File: src/rtl/xor_arb_pkg.sv
// xor_arb_pkg: shared state encoding and helpers for the XOR engine arbiter
package xor_arb_pkg;
  typedef enum logic [1:0] {IDLE = 2'd0, RUN = 2'd1, DONE = 2'd2} state_t;
  localparam int FLAT_W = 256;
  localparam int OP_W = 32;
  function automatic int idw(input int n);
    return n > 1 ? $clog2(n) : 1;
  endfunction
  function automatic logic [OP_W-1:0] op_slice(input logic [FLAT_W-1:0] flat, input int idx, input int w);
    logic [FLAT_W-1:0] s;
    s = flat >> (idx * w);
    return s[OP_W-1:0] & ((OP_W'(1) << w) - OP_W'(1));
  endfunction
endpackage

File: src/rtl/rr_arbiter.sv
// rr_arbiter: combinational round-robin pick of the first request at or after ptr
module rr_arbiter import xor_arb_pkg::*; #(
  parameter int NREQ = 2,
  localparam int IDW = idw(NREQ)
) (
  input  logic [NREQ-1:0] req,
  input  logic [IDW-1:0]  ptr,
  output logic [NREQ-1:0] gnt,
  output logic [IDW-1:0]  idx,
  output logic            any
);
  // scan from the far end so the nearest request after ptr wins last
  always_comb begin
    idx = '0;
    any = 1'b0;
    for (int i = NREQ - 1; i >= 0; i--) begin
      if (req[(int'(ptr) + i) % NREQ]) begin
        idx = IDW'((int'(ptr) + i) % NREQ);
        any = 1'b1;
      end
    end
    gnt = any ? NREQ'(1) << idx : '0;
  end
endmodule

File: src/rtl/xor_engine_arbiter.sv
// xor_engine_arbiter: round-robin shared bit-serial XOR/parity engine
module xor_engine_arbiter import xor_arb_pkg::*; #(
  parameter int NREQ = 2,
  parameter int DATA_W = 8,
  localparam int IDW = idw(NREQ)
) (
  input  logic                   clk,
  input  logic                   rst_n,
  input  logic [NREQ-1:0]        req,
  input  logic [NREQ*DATA_W-1:0] a_flat,
  input  logic [NREQ*DATA_W-1:0] b_flat,
  output logic [NREQ-1:0]        gnt,
  output logic                   busy,
  output logic                   done,
  output logic [IDW-1:0]         done_id,
  output logic [DATA_W-1:0]      result,
  output logic                   parity
);
  localparam int CW = $clog2(DATA_W + 1);
  state_t state;
  logic [IDW-1:0] ptr, sel, arb_idx, nxt;
  logic [NREQ-1:0] arb_gnt;
  logic arb_any, bx, par;
  logic [DATA_W-1:0] a_sh, b_sh, acc;
  logic [CW-1:0] cnt;
  rr_arbiter #(.NREQ(NREQ)) u_arb (
    .req(req),
    .ptr(ptr),
    .gnt(arb_gnt),
    .idx(arb_idx),
    .any(arb_any)
  );
  assign bx = a_sh[0] ^ b_sh[0];
  assign nxt = (int'(sel) == NREQ - 1) ? '0 : sel + 1'b1;
  // job FSM: arbitrate in IDLE, shift one bit per RUN cycle, publish in DONE
  always_ff @(posedge clk or negedge rst_n) begin
    if (!rst_n) begin
      state <= IDLE;
      ptr <= '0;
      sel <= '0;
      gnt <= '0;
      busy <= 1'b0;
      done <= 1'b0;
      done_id <= '0;
      result <= '0;
      parity <= 1'b0;
      a_sh <= '0;
      b_sh <= '0;
      acc <= '0;
      par <= 1'b0;
      cnt <= '0;
    end else begin
      done <= 1'b0;
      case (state)
        IDLE: if (arb_any) begin
          sel <= arb_idx;
          gnt <= arb_gnt;
          busy <= 1'b1;
          a_sh <= DATA_W'(op_slice(FLAT_W'(a_flat), int'(arb_idx), DATA_W));
          b_sh <= DATA_W'(op_slice(FLAT_W'(b_flat), int'(arb_idx), DATA_W));
          acc <= '0;
          par <= 1'b0;
          cnt <= '0;
          state <= RUN;
        end
        RUN: if (!req[sel]) begin
          gnt <= '0;
          busy <= 1'b0;
          ptr <= nxt;
          state <= IDLE;
        end else begin
          acc <= {bx, acc[DATA_W-1:1]};
          par <= par ^ bx;
          a_sh <= a_sh >> 1;
          b_sh <= b_sh >> 1;
          cnt <= cnt + 1'b1;
          if (cnt == CW'(DATA_W - 1)) state <= DONE;
        end
        DONE: begin
          done <= 1'b1;
          result <= acc;
          parity <= par;
          done_id <= sel;
          gnt <= '0;
          busy <= 1'b0;
          ptr <= nxt;
          state <= IDLE;
        end
        default: state <= IDLE;
      endcase
    end
  end
endmodule

File: config.mk
export PLATFORM = asap7
export DESIGN_NAME = xor_engine_arbiter
export DESIGN_NICKNAME = d
export VERILOG_FILES = /design/src/rtl/xor_arb_pkg.sv /design/src/rtl/rr_arbiter.sv /design/src/rtl/xor_engine_arbiter.sv
export SDC_FILE = /design/constraint.sdc
export NUM_CORES = 1
export LEC_CHECK = 0
export ABC_AREA = 0
export BUFFER_PORTS_ARGS = -buffer_cell BUFx2_ASAP7_75t_R
export CORE_AREA = 0.5 0.5 8.9 9.1
export CORNER = BC
export CTS_CLUSTER_SIZE = 16
export DETAILED_ROUTE_END_ITERATION = 10
export DIE_AREA = 0 0 9.4 9.6
export GPL_TIMING_DRIVEN = 0
export PLACE_DENSITY = 0.8
export SLEW_MARGIN = 25
export SYNTH_ARGS = -nofsm -noshare
export SYNTH_HDL_FRONTEND = slang
export SYNTH_HIERARCHICAL = 1
export SYNTH_MINIMUM_KEEP_SIZE = 0
export SYNTH_SLANG_ARGS = --single-unit
File: constraint.sdc
# times in ps, capacitances in fF
create_clock -name clk -period 250 [get_ports clk]
set_input_delay 12.5 -clock clk [delete_from_list [all_inputs] [get_ports clk]]
set_output_delay 12.5 -clock clk [all_outputs]
set_load 2 [all_outputs]
==> qor.yml, run 1 <==
status: "finished, violations left"
violations: "hold timing"
reg2reg_from: "ptr"
drt_iter0_drc: 74
start_kind: "flop"
hold_class: "input pin to async pin"
root_buffer: "BUFx2"
power.share.clock: 0.108
drive_above_1_share: 0.372
drtPass1Iterations: 5
hpwl_microns: 533
ios: 50
dieArea_sq_um: 90.2
ys_types: 34
slowest_stage: "DFFASRHQNx1"
netlist_area_sq_um: 38.5
slew_headroom: 0.510
worstPathRequired_ps: 281
grt_pass1_wl_microns: 1210
internal_power_uw: 816
routed_via_density: 6.56
cts.sinks: 47
grt_max_degree: 48
crit_arrival_ps: 246
fmax_ghz: 4.66
synth_area_leader_cell: "DFFASRHQNx1"
r2r_slack_ps: 35
yosysWarnings: 33
cts_buffers: 5
synth_top_area_frac: 0.463
nets: 406
netlist_top_cells_area: "DFFASRHQNx1 46%, AO221x1 5.3%, OA21x2 5.0%"
drv_slew: 0
finalSetupViolCount: 0
rsz0062_at_grt: "false"
final_core_util: 0.677
min_period_ps: 215
crit_fanout: 10
synth.avg_cell_area_sq_um: 0.145
slowest_delay_ps: 50
fin_hold_ws_ps: -0.205
core-area_sq_um: 69.6
stdcell_area_sq_um: 47.1
place_area_sq_um: 45.9
die_w_microns: 9.40
finalHoldViolations: 2
grt_usage: 0.107
cp-end-kind: "flop"
area_delta_synth_final_pct: 22.4
nFillCells: 383
n_antenna_cell: 0
ir_drop_uv: 7340
syn_inst: 266
r2r_end: "a_sh[3]"
power.density_nw_per_um2: 28800
p_sw_frac: 0.398
grt_overflow: 0
p_comb_frac: 0.553
postSynth.asyncResetShare: 1.00
synth.ff_latch_count: 47
htree_levels: 2
finalCritPeriodShare: 0.859
finClkSkew_ps: 4.66
cts.clk_slew.worst_paths_ps: 36
start_util: 0.553
yosysSeqAreaShare: 0.463
gp_congestion: 0.541
critPathKind: "flop to flop"
drt_wl_total_microns: 728
clock_latency_ps: 44
synthTopCellsByCount: "47 x DFFASRHQNx1, 37 x INVx1, 20 x AO21x1"
tightest_slew_ps: 157
leakagePower_nw: 23.0
postCtsResizedCells: 0
chipHeight_microns: 9.60
clockBufferDepth: 2
drc_errors: 0
p_seq_frac: 0.340
cts_tree: "built"
wire_per_inst_microns: 1.68
io_buffers: 49
first_global_vias: 2659
seqCellArea_sq_um: 17.8
setup_tns_ps: 0
power_switching_uw: 539
multiInputGateArea_sq_um: 16.8
num_vias: 2842
path_cells: "INVx1 -> OA21x2 -> BUFx3 -> INVx2 -> BUFx2 -> AO221x1 -> AND4x1 -> AO21x2"
synthFlopType: "DFFASRHQNx1"
ant_nets: 0
rows: 31
synth_most_common_cell: "DFFASRHQNx1"
reg2regPathDepth: 8
cap_viol_max_count: 0
[cell usage in the layout, fill, tap and decap left out, drive strengths merged]
master / n
BUF: 74
DFFASRHQN: 47
TIEHI: 47
INV: 43
AO21: 26
AND2: 20
OA21: 19
OR3: 15
NAND2: 15
AO221: 14
AND4: 14
OAI22: 12
AND3: 4
NOR2: 4
AOI21: 3
OA211: 2
OAI21: 2
CKINVDC: 2
OR2: 2
OR5: 1
AO211: 1
XOR2: 1
XNOR2: 1
AOI211: 1
OR4: 1
[cell families (layout without fill, tap and decap cells)]
logic type | Yosys count | count (layout) | share of synthesized area
AOI/OAI and AO/OA | 80 | 80 | 0.242
xor gates and xnor gates | 2 | 2 | 0.00834
buffers and inverters | 60 | 119 | 0.0982
DFF | 47 | 47 | 0.463
other | 1 | 47 | 0.00114
and+or+nand+nor | 76 | 76 | 0.187
[final cells by class]
class	count	area share
multi-input cells	158	0.357
clock inverters	3	0.0155
repair buffers	51	0.0789
clock buffers	5	0.00774
flip-flops and latches	47	0.378
well taps	62	0.0384
inverters	42	0.0406
tie cells	47	0.0437
plain buffers	18	0.0396
[state kept, by name, indices dropped and copies added (netlist names), 2 cells and up]
register	flops
b_sh	8
state	2
a_sh	8
cnt	4
gnt	2
result	8
acc	8
[per-stage QoR]
stage          cells  hold WS [ps]  setup slack [ps]  power [mW]
2_1_floorplan    312         -4.40              59.1        1.10
3_5_place_dp     423          40.0              41.2        1.21
4_1_cts          433          2.05              36.2        1.36
5_1_grt          433         0.390              26.5        1.40
3_3_place_gp     423          39.6              43.9        1.20
6_report         433        -0.205              35.2        1.35
[routing by layer]
metal,track usage,routed length [microns],vias to the layer above,share of wire
M1,-,-,1073,-
M2,0.248,264,1538,0.36
M3,0.219,361,196,0.50
M4,0.0306,84,35,0.12
M5,0.0243,18,0,0.025
M6,0,0,0,0
M7,0,0,-,0
[worst max-delay path by stage]
stage | from | to | slack (ps) | cells past startpoint
2_1_floorplan | ptr | a_sh[0] | 59 | 8
3_3_place_gp | ptr | a_sh[3] | 44 | 8
3_5_place_dp | ptr | a_sh[2] | 41 | 8
4_1_cts | ptr | a_sh[2] | 36 | 8
5_1_grt | ptr | a_sh[2] | 27 | 8
6_report | ptr | a_sh[3] | 35 | 8
[power groups by stage]
stage	Combinational, mW	Clock, mW	Sequential (mW)
3_5_place_dp	0.744	0	0.469
2_1_floorplan	0.640	0	0.459
6_report	0.749	0.146	0.460
3_3_place_gp	0.738	0	0.465
5_1_grt	0.782	0.156	0.466
4_1_cts	0.749	0.147	0.460
[critical path: cells and delay by family, from the launching register on]
family                 cells  cell delay [ps]
AO/OA/AOI/OAI              3               56
flip-flops                 1               50
AND/OR/NAND/NOR            1               22
buffers and inverters      4               70
[what timing repair did]
item,CTS,global route
hold buffers,2,0
setup buffers,0,0
hold endpoints to repair,40,0
(Power assumes the default switching activity.)
==> run 2, diff against run 1 <==
--- a/config.mk
+++ b/config.mk
@@ -7,13 +7,12 @@
 export LEC_CHECK = 0
 export ABC_AREA = 0
 export BUFFER_PORTS_ARGS = -buffer_cell BUFx2_ASAP7_75t_R
-export CORE_AREA = 0.5 0.5 8.9 9.1
+export CORE_AREA = 0.5 0.5 10.5 10.7
 export CORNER = BC
 export CTS_CLUSTER_SIZE = 16
 export DETAILED_ROUTE_END_ITERATION = 10
-export DIE_AREA = 0 0 9.4 9.6
+export DIE_AREA = 0 0 11 11.2
 export GPL_TIMING_DRIVEN = 0
-export PLACE_DENSITY = 0.8
 export SLEW_MARGIN = 25
 export SYNTH_ARGS = -nofsm -noshare
 export SYNTH_HDL_FRONTEND = slang
==> run 2 against run 1 <==
The flow now finishes without violations. Sequential share of layout area about the same. Setup slack better by 0.34 ps. Wire length rose by 3.4%. Non-clock buffer count unchanged. Die area grew 37%. Design area barely moved.
==> qor.yml, run 2 (same netlist as run 1, synthesis figures left out) <==
cp-end-kind: "flop"
fmax_ghz: 4.66  # +0.16%
reg2reg_from: "ptr"
ir_drop_uv: 7260  # -1.1%
cts_tree: "built"
crit_arrival_ps: 244  # -2 ps
area_delta_synth_final_pct: 22.5  # about the same
cp_num_buf_inv: 4  # unchanged
fin_hold_ws_ps: 2.70  # +2.90 ps
cts_setup_buffers: 0  # unchanged
clock_latency_ps: 43  # about the same
leakagePower_nw: 23.1  # +0.46%
tightest_slew_ps: 159  # +2.46 ps
stdcell_area_sq_um: 47.1  # about the same
min_period_ps: 214  # -0.339 ps
hp-start: "b_flat[7]"
finClkSkew_ps: 4.55  # -0.111 ps
chipHeight_microns: 11.2  # +17%
ios: 50  # unchanged
setup_tns_ps: 0  # unchanged
worstPathRequired_ps: 279  # about the same
slew_headroom: 0.502  # -0.00767
nFillCells: 566  # +48%
rsz0062_at_grt: "false"
cp-startpoint: "ptr"
grt_pass1_wl_microns: 1240  # +2.3%
drt_wl_total_microns: 753  # +3.4%
hold_class: "input pin to flop"
finalCritPeriodShare: 0.858  # -0.00136
htree_levels: 2  # unchanged
crit_fanout: 10  # unchanged
cts.sinks: 47  # unchanged
grt_usage: 0.0781  # -0.0287
drive_above_1_share: 0.372  # unchanged
drv_slew: 0  # unchanged
rows: 37  # +19%
core-area_sq_um: 99.3  # +43%
critPathKind: "flop to flop"
drc_errors: 0  # unchanged
n_antenna_cell: 0  # unchanged
multiInputGateArea_sq_um: 16.8  # unchanged
postCtsResizedCells: 0  # unchanged
seqCellArea_sq_um: 17.8  # unchanged
cap_viol_max_count: 0  # unchanged
path_cells: "INVx1 -> OA21x2 -> BUFx3 -> INVx2 -> BUFx2 -> AO221x1 -> AND4x1 -> AO21x2"
start_util: 0.387  # -0.165
cts.clk_slew.worst_paths_ps: 35  # about the same
place_area_sq_um: 46.2  # +0.76%
drtPass1Iterations: 3  # -2
nets: 406  # unchanged
root_buffer: "BUFx2"
grt_overflow: 0  # unchanged
num_vias: 2811  # -1.1%
cts_buffers: 5  # unchanged
start_kind: "flop"
status: "complete, no violations"
die_w_microns: 11  # +17%
power.density_nw_per_um2: 29000  # +0.97%
slowest_stage: "DFFASRHQNx1"
clockBufferDepth: 2  # unchanged
io_buffers: 49  # unchanged
hpwl_microns: 532  # -0.17%
hold_buffers: 2  # unchanged
drt_iter0_drc: 60  # -19%
ant_nets: 0  # unchanged
crit_family: "buffers and inverters"
gp_congestion: 0.521  # -3.8%
mostFrequentLayoutCells: "60 x BUFx2, 47 x DFFASRHQNx1, 47 x TIEHIx1, 37 x INVx1, 20 x AO21x1"
grt_max_degree: 48  # unchanged
first_global_vias: 2716  # +2.1%
slowest_delay_ps: 50  # about the same
wire_per_inst_microns: 1.69  # +0.64%
routed_via_density: 6.32  # -3.8%
finalSetupViolCount: 0  # unchanged
finalHoldViolations: 0  # -2
dieArea_sq_um: 123  # +37%
layout.cells.most_common: "BUFx2"
-- run 2: path summary, 6_finish.rpt --
kind / slack (ps) / to / depth (start not counted)
worst max-delay path: 36 / a_sh[0] / 8
worst min-delay path: 3 / b_sh[7] / 4
worst max register to register: 36 / a_sh[0] / 8
worst min register to register: 40 / acc[4] / 1
max in group asynchronous: 208 / a_sh[0] / 2
min in group asynchronous: 6 / ptr / 2
-- run 2: worst reg2reg max path: cells and delay by family, from the launching register on --
kind	cells	stage delay [ps]
AO/OA/AOI/OAI	3	57
AND/OR/NAND/NOR	1	23
flip-flops	1	50
buffers and inverters	4	72
-- run 2: area by class of cell --
cell class	instances	area share
flip-flops and latches	47	0.378
multi-input cells	158	0.357
repair buffers	51	0.0789
well taps	74	0.0458
tie cells	47	0.0436
inverters	42	0.0405
plain buffers	18	0.0396
clock buffers	6	0.0127
clock inverters	2	0.00371
-- run 2: stage by stage --
step / total power [mW] / instances / setup WS, ps / util
after global placement: 1.21 / 435 / 43.2 / 0.465
after floorplan: 1.10 / 312 / 59.1 / -
after CTS: 1.37 / 445 / 35.9 / 0.475
after detailed placement: 1.21 / 435 / 42.3 / 0.465
final: 1.37 / 445 / 35.6 / 0.475
after global routing: 1.42 / 445 / 27.8 / 0.475
-- run 2: where the power goes --
| group | total [mW] | leakage [nW] | switching, mW | internal, mW |
|---|---|---|---|---|
| Sequential | 0.459 | 5.11 | 0.0652 | 0.394 |
| Combinational | 0.748 | 17.4 | 0.366 | 0.382 |
| Clock | 0.161 | 0.576 | 0.100 | 0.0610 |
| Total | 1.37 | 23.1 | 0.531 | 0.837 |
-- run 2: metal layers --
layer	global-route usage	up-vias	wire, microns
M7	0	-	0
M5	0.0158	0	19
M2	0.194	1585	329
M4	0.0185	31	48
M3	0.153	122	356
M1	-	1073	-
M6	0	0	0
==> run 3, diff against run 2 <==
--- a/config.mk
+++ b/config.mk
@@ -7,11 +7,11 @@
 export LEC_CHECK = 0
 export ABC_AREA = 0
 export BUFFER_PORTS_ARGS = -buffer_cell BUFx2_ASAP7_75t_R
-export CORE_AREA = 0.5 0.5 10.5 10.7
+export CORE_AREA = 1.2 1.2 11.2 11.4
 export CORNER = BC
 export CTS_CLUSTER_SIZE = 16
 export DETAILED_ROUTE_END_ITERATION = 10
-export DIE_AREA = 0 0 11 11.2
+export DIE_AREA = 0 0 12.4 12.6
 export GPL_TIMING_DRIVEN = 0
 export SLEW_MARGIN = 25
 export SYNTH_ARGS = -nofsm -noshare
==> run 3 against run 2 <==
Global-route usage decreased by 1.6 points. Register-to-register slack about the same. Setup slack improved by 1.0 ps. Sequential cell count unchanged. Clock-buffer cell count unchanged. Combinational power about the same. First-iteration DRC count increased by 40%. Total power decreased by 0.28%. Design area unchanged. Wire length increased by 2.3%. Largest power group unchanged. Highest routed layer unchanged.
==> qor.yml, run 3 (same netlist as run 1, synthesis figures left out) <==
status: "complete, no violations"
min_period_ps: 213  # -1.02 ps
crit_fanout: 10  # unchanged
drc_errors: 0  # unchanged
io_buffers: 49  # unchanged
setup_tns_ps: 0  # unchanged
wire_per_inst_microns: 1.73  # +2.3%
hpwl_microns: 564  # +6.1%
finalSetupViolCount: 0  # unchanged
clock_latency_ps: 42  # about the same
rows: 37  # unchanged
area_delta_synth_final_pct: 22.5  # unchanged
slowest_delay_ps: 50  # about the same
htree_levels: 2  # unchanged
grt_max_degree: 48  # unchanged
path_cells: "INVx1 -> OA21x2 -> BUFx3 -> INVx2 -> BUFx2 -> AO221x1 -> AND4x1 -> AO21x2"
leakagePower_nw: 23.1  # unchanged
core-area_sq_um: 99.3  # unchanged
finClkSkew_ps: 4.04  # -0.508 ps
drive_above_1_share: 0.372  # unchanged
cts.sinks: 47  # unchanged
grt_usage: 0.0623  # -0.0158
drv_slew: 0  # unchanged
rsz0062_at_grt: "false"
cts_tree: "built"
wl_m3_microns: 336  # -5.6%
worstPathRequired_ps: 279  # about the same
dr_wl_m4_microns: 69  # +44%
root_buffer: "BUFx2"
ant_nets: 0  # unchanged
hold_class: "input pin to async pin"
first_global_vias: 2740  # +0.88%
final_core_util: 0.475  # unchanged
top_layer_used: "M5"
finalCritPeriodShare: 0.854  # -0.00408
nets: 406  # unchanged
clockBufferDepth: 2  # unchanged
mostFrequentLayoutCells: "60 x BUFx2, 47 x DFFASRHQNx1, 47 x TIEHIx1, 37 x INVx1, 20 x AO21x1"
finalHoldViolations: 0  # unchanged
cts_buffers: 5  # unchanged
drt_iter0_drc: 84  # +40%
start_kind: "flop"
ir_drop_uv: 7050  # -2.9%
tightest_slew_ps: 175  # +15.7 ps
cp_num_buf_inv: 4  # unchanged
die_w_microns: 12.4  # +13%
drt_wl_total_microns: 770  # +2.3%
nFillCells: 574  # +1.4%
chipHeight_microns: 12.6  # +13%
crit_family: "buffers and inverters"
routed_via_density: 6.24  # -1.2%
fmax_ghz: 4.69  # +0.48%
start_util: 0.387  # unchanged
gp_congestion: 0.543  # +4.3%
grt_pass1_wl_microns: 1280  # +3.2%
crit_arrival_ps: 243  # about the same
wl_m2_microns: 325  # -1.2%
cp-end-kind: "flop"
slew_headroom: 0.453  # -0.0489
ios: 50  # unchanged
dieArea_sq_um: 156  # +27%
cts.clk_slew.worst_paths_ps: 33  # -2 ps
cap_viol_max_count: 0  # unchanged
finalPower_mw: 1.36  # -0.28%
drtPass1Iterations: 4  # +1
layout.cells.most_common: "BUFx2"
critPathKind: "flop to flop"
num_vias: 2778  # -1.2%
slowest_stage: "DFFASRHQNx1"
grt_overflow: 0  # unchanged
power.density_nw_per_um2: 29000  # -0.28%
n_antenna_cell: 0  # unchanged
[run 3: cell counts in the layout (fill, tap and decap cells not counted)]
Identical to the previous run, type by type.
[run 3: worst register-to-register path: cells and delay by family, from the launching register on]
kind | cells | stage delay (ps)
buf+inv | 4 | 72
compound gates | 3 | 57
flops | 1 | 50
simple gates | 1 | 23
[run 3: cell type report]
type | instances | area (sq um) | area share
clock inverter | 2 | 0.175 | 0.00371
clock buffer | 6 | 0.598 | 0.0127
inverter | 42 | 1.91 | 0.0405
tie | 47 | 2.06 | 0.0436
sequential | 47 | 17.8 | 0.378
tap | 74 | 2.16 | 0.0458
buffer | 18 | 1.87 | 0.0396
multi-input combinational | 158 | 16.8 | 0.357
timing repair buffer | 51 | 3.72 | 0.0789
[run 3: power by group]
| group | internal, mW | switching, mW | total [mW] |
|---|---|---|---|
| Combinational | 0.382 | 0.365 | 0.748 |
| Clock | 0.0608 | 0.0982 | 0.159 |
| Sequential | 0.394 | 0.0641 | 0.458 |
[run 3: metrics by stage]
stage | hold slack, ps | cells | cell area (sq um) | worst slack, ps
finish | 1.97 | 445 | 47.1 | 36.6
global route | 2.68 | 445 | 47.1 | 29.2
CTS | 2.68 | 445 | 47.1 | 36.1
detailed placement | 39.7 | 435 | 46.2 | 41.8
global placement | 39.9 | 435 | 46.2 | 42.3
floorplan | -4.40 | 312 | 40.5 | 59.1
[run 3: routing by layer]
layer,vias up,GRT usage
M5,0,0.0244
M6,0,0
M2,1522,0.155
M4,32,0.0209
M1,1073,-
M3,151,0.109
M7,-,0
[run 3: path summary, 6_finish.rpt]
check	start	endpoint	slack (ps)	cells after the start
worst max register to register	ptr	a_sh[1]	37	8
worst min-delay path	rst_n	a_sh[3]	2	2
max in group asynchronous	rst_n	ptr	204	2
min in group clk	b_flat[7]	b_sh[7]	3	4
worst max-delay path	ptr	a_sh[1]	37	8
worst min register to register	acc[0]	acc[0]	40	1
[run 3: timing repair]
action                    4_1_cts  5_1_grt
gates resized for setup         0        0
setup buffers                   0        0
hold buffers                    2        0
hold endpoints to repair        6        0
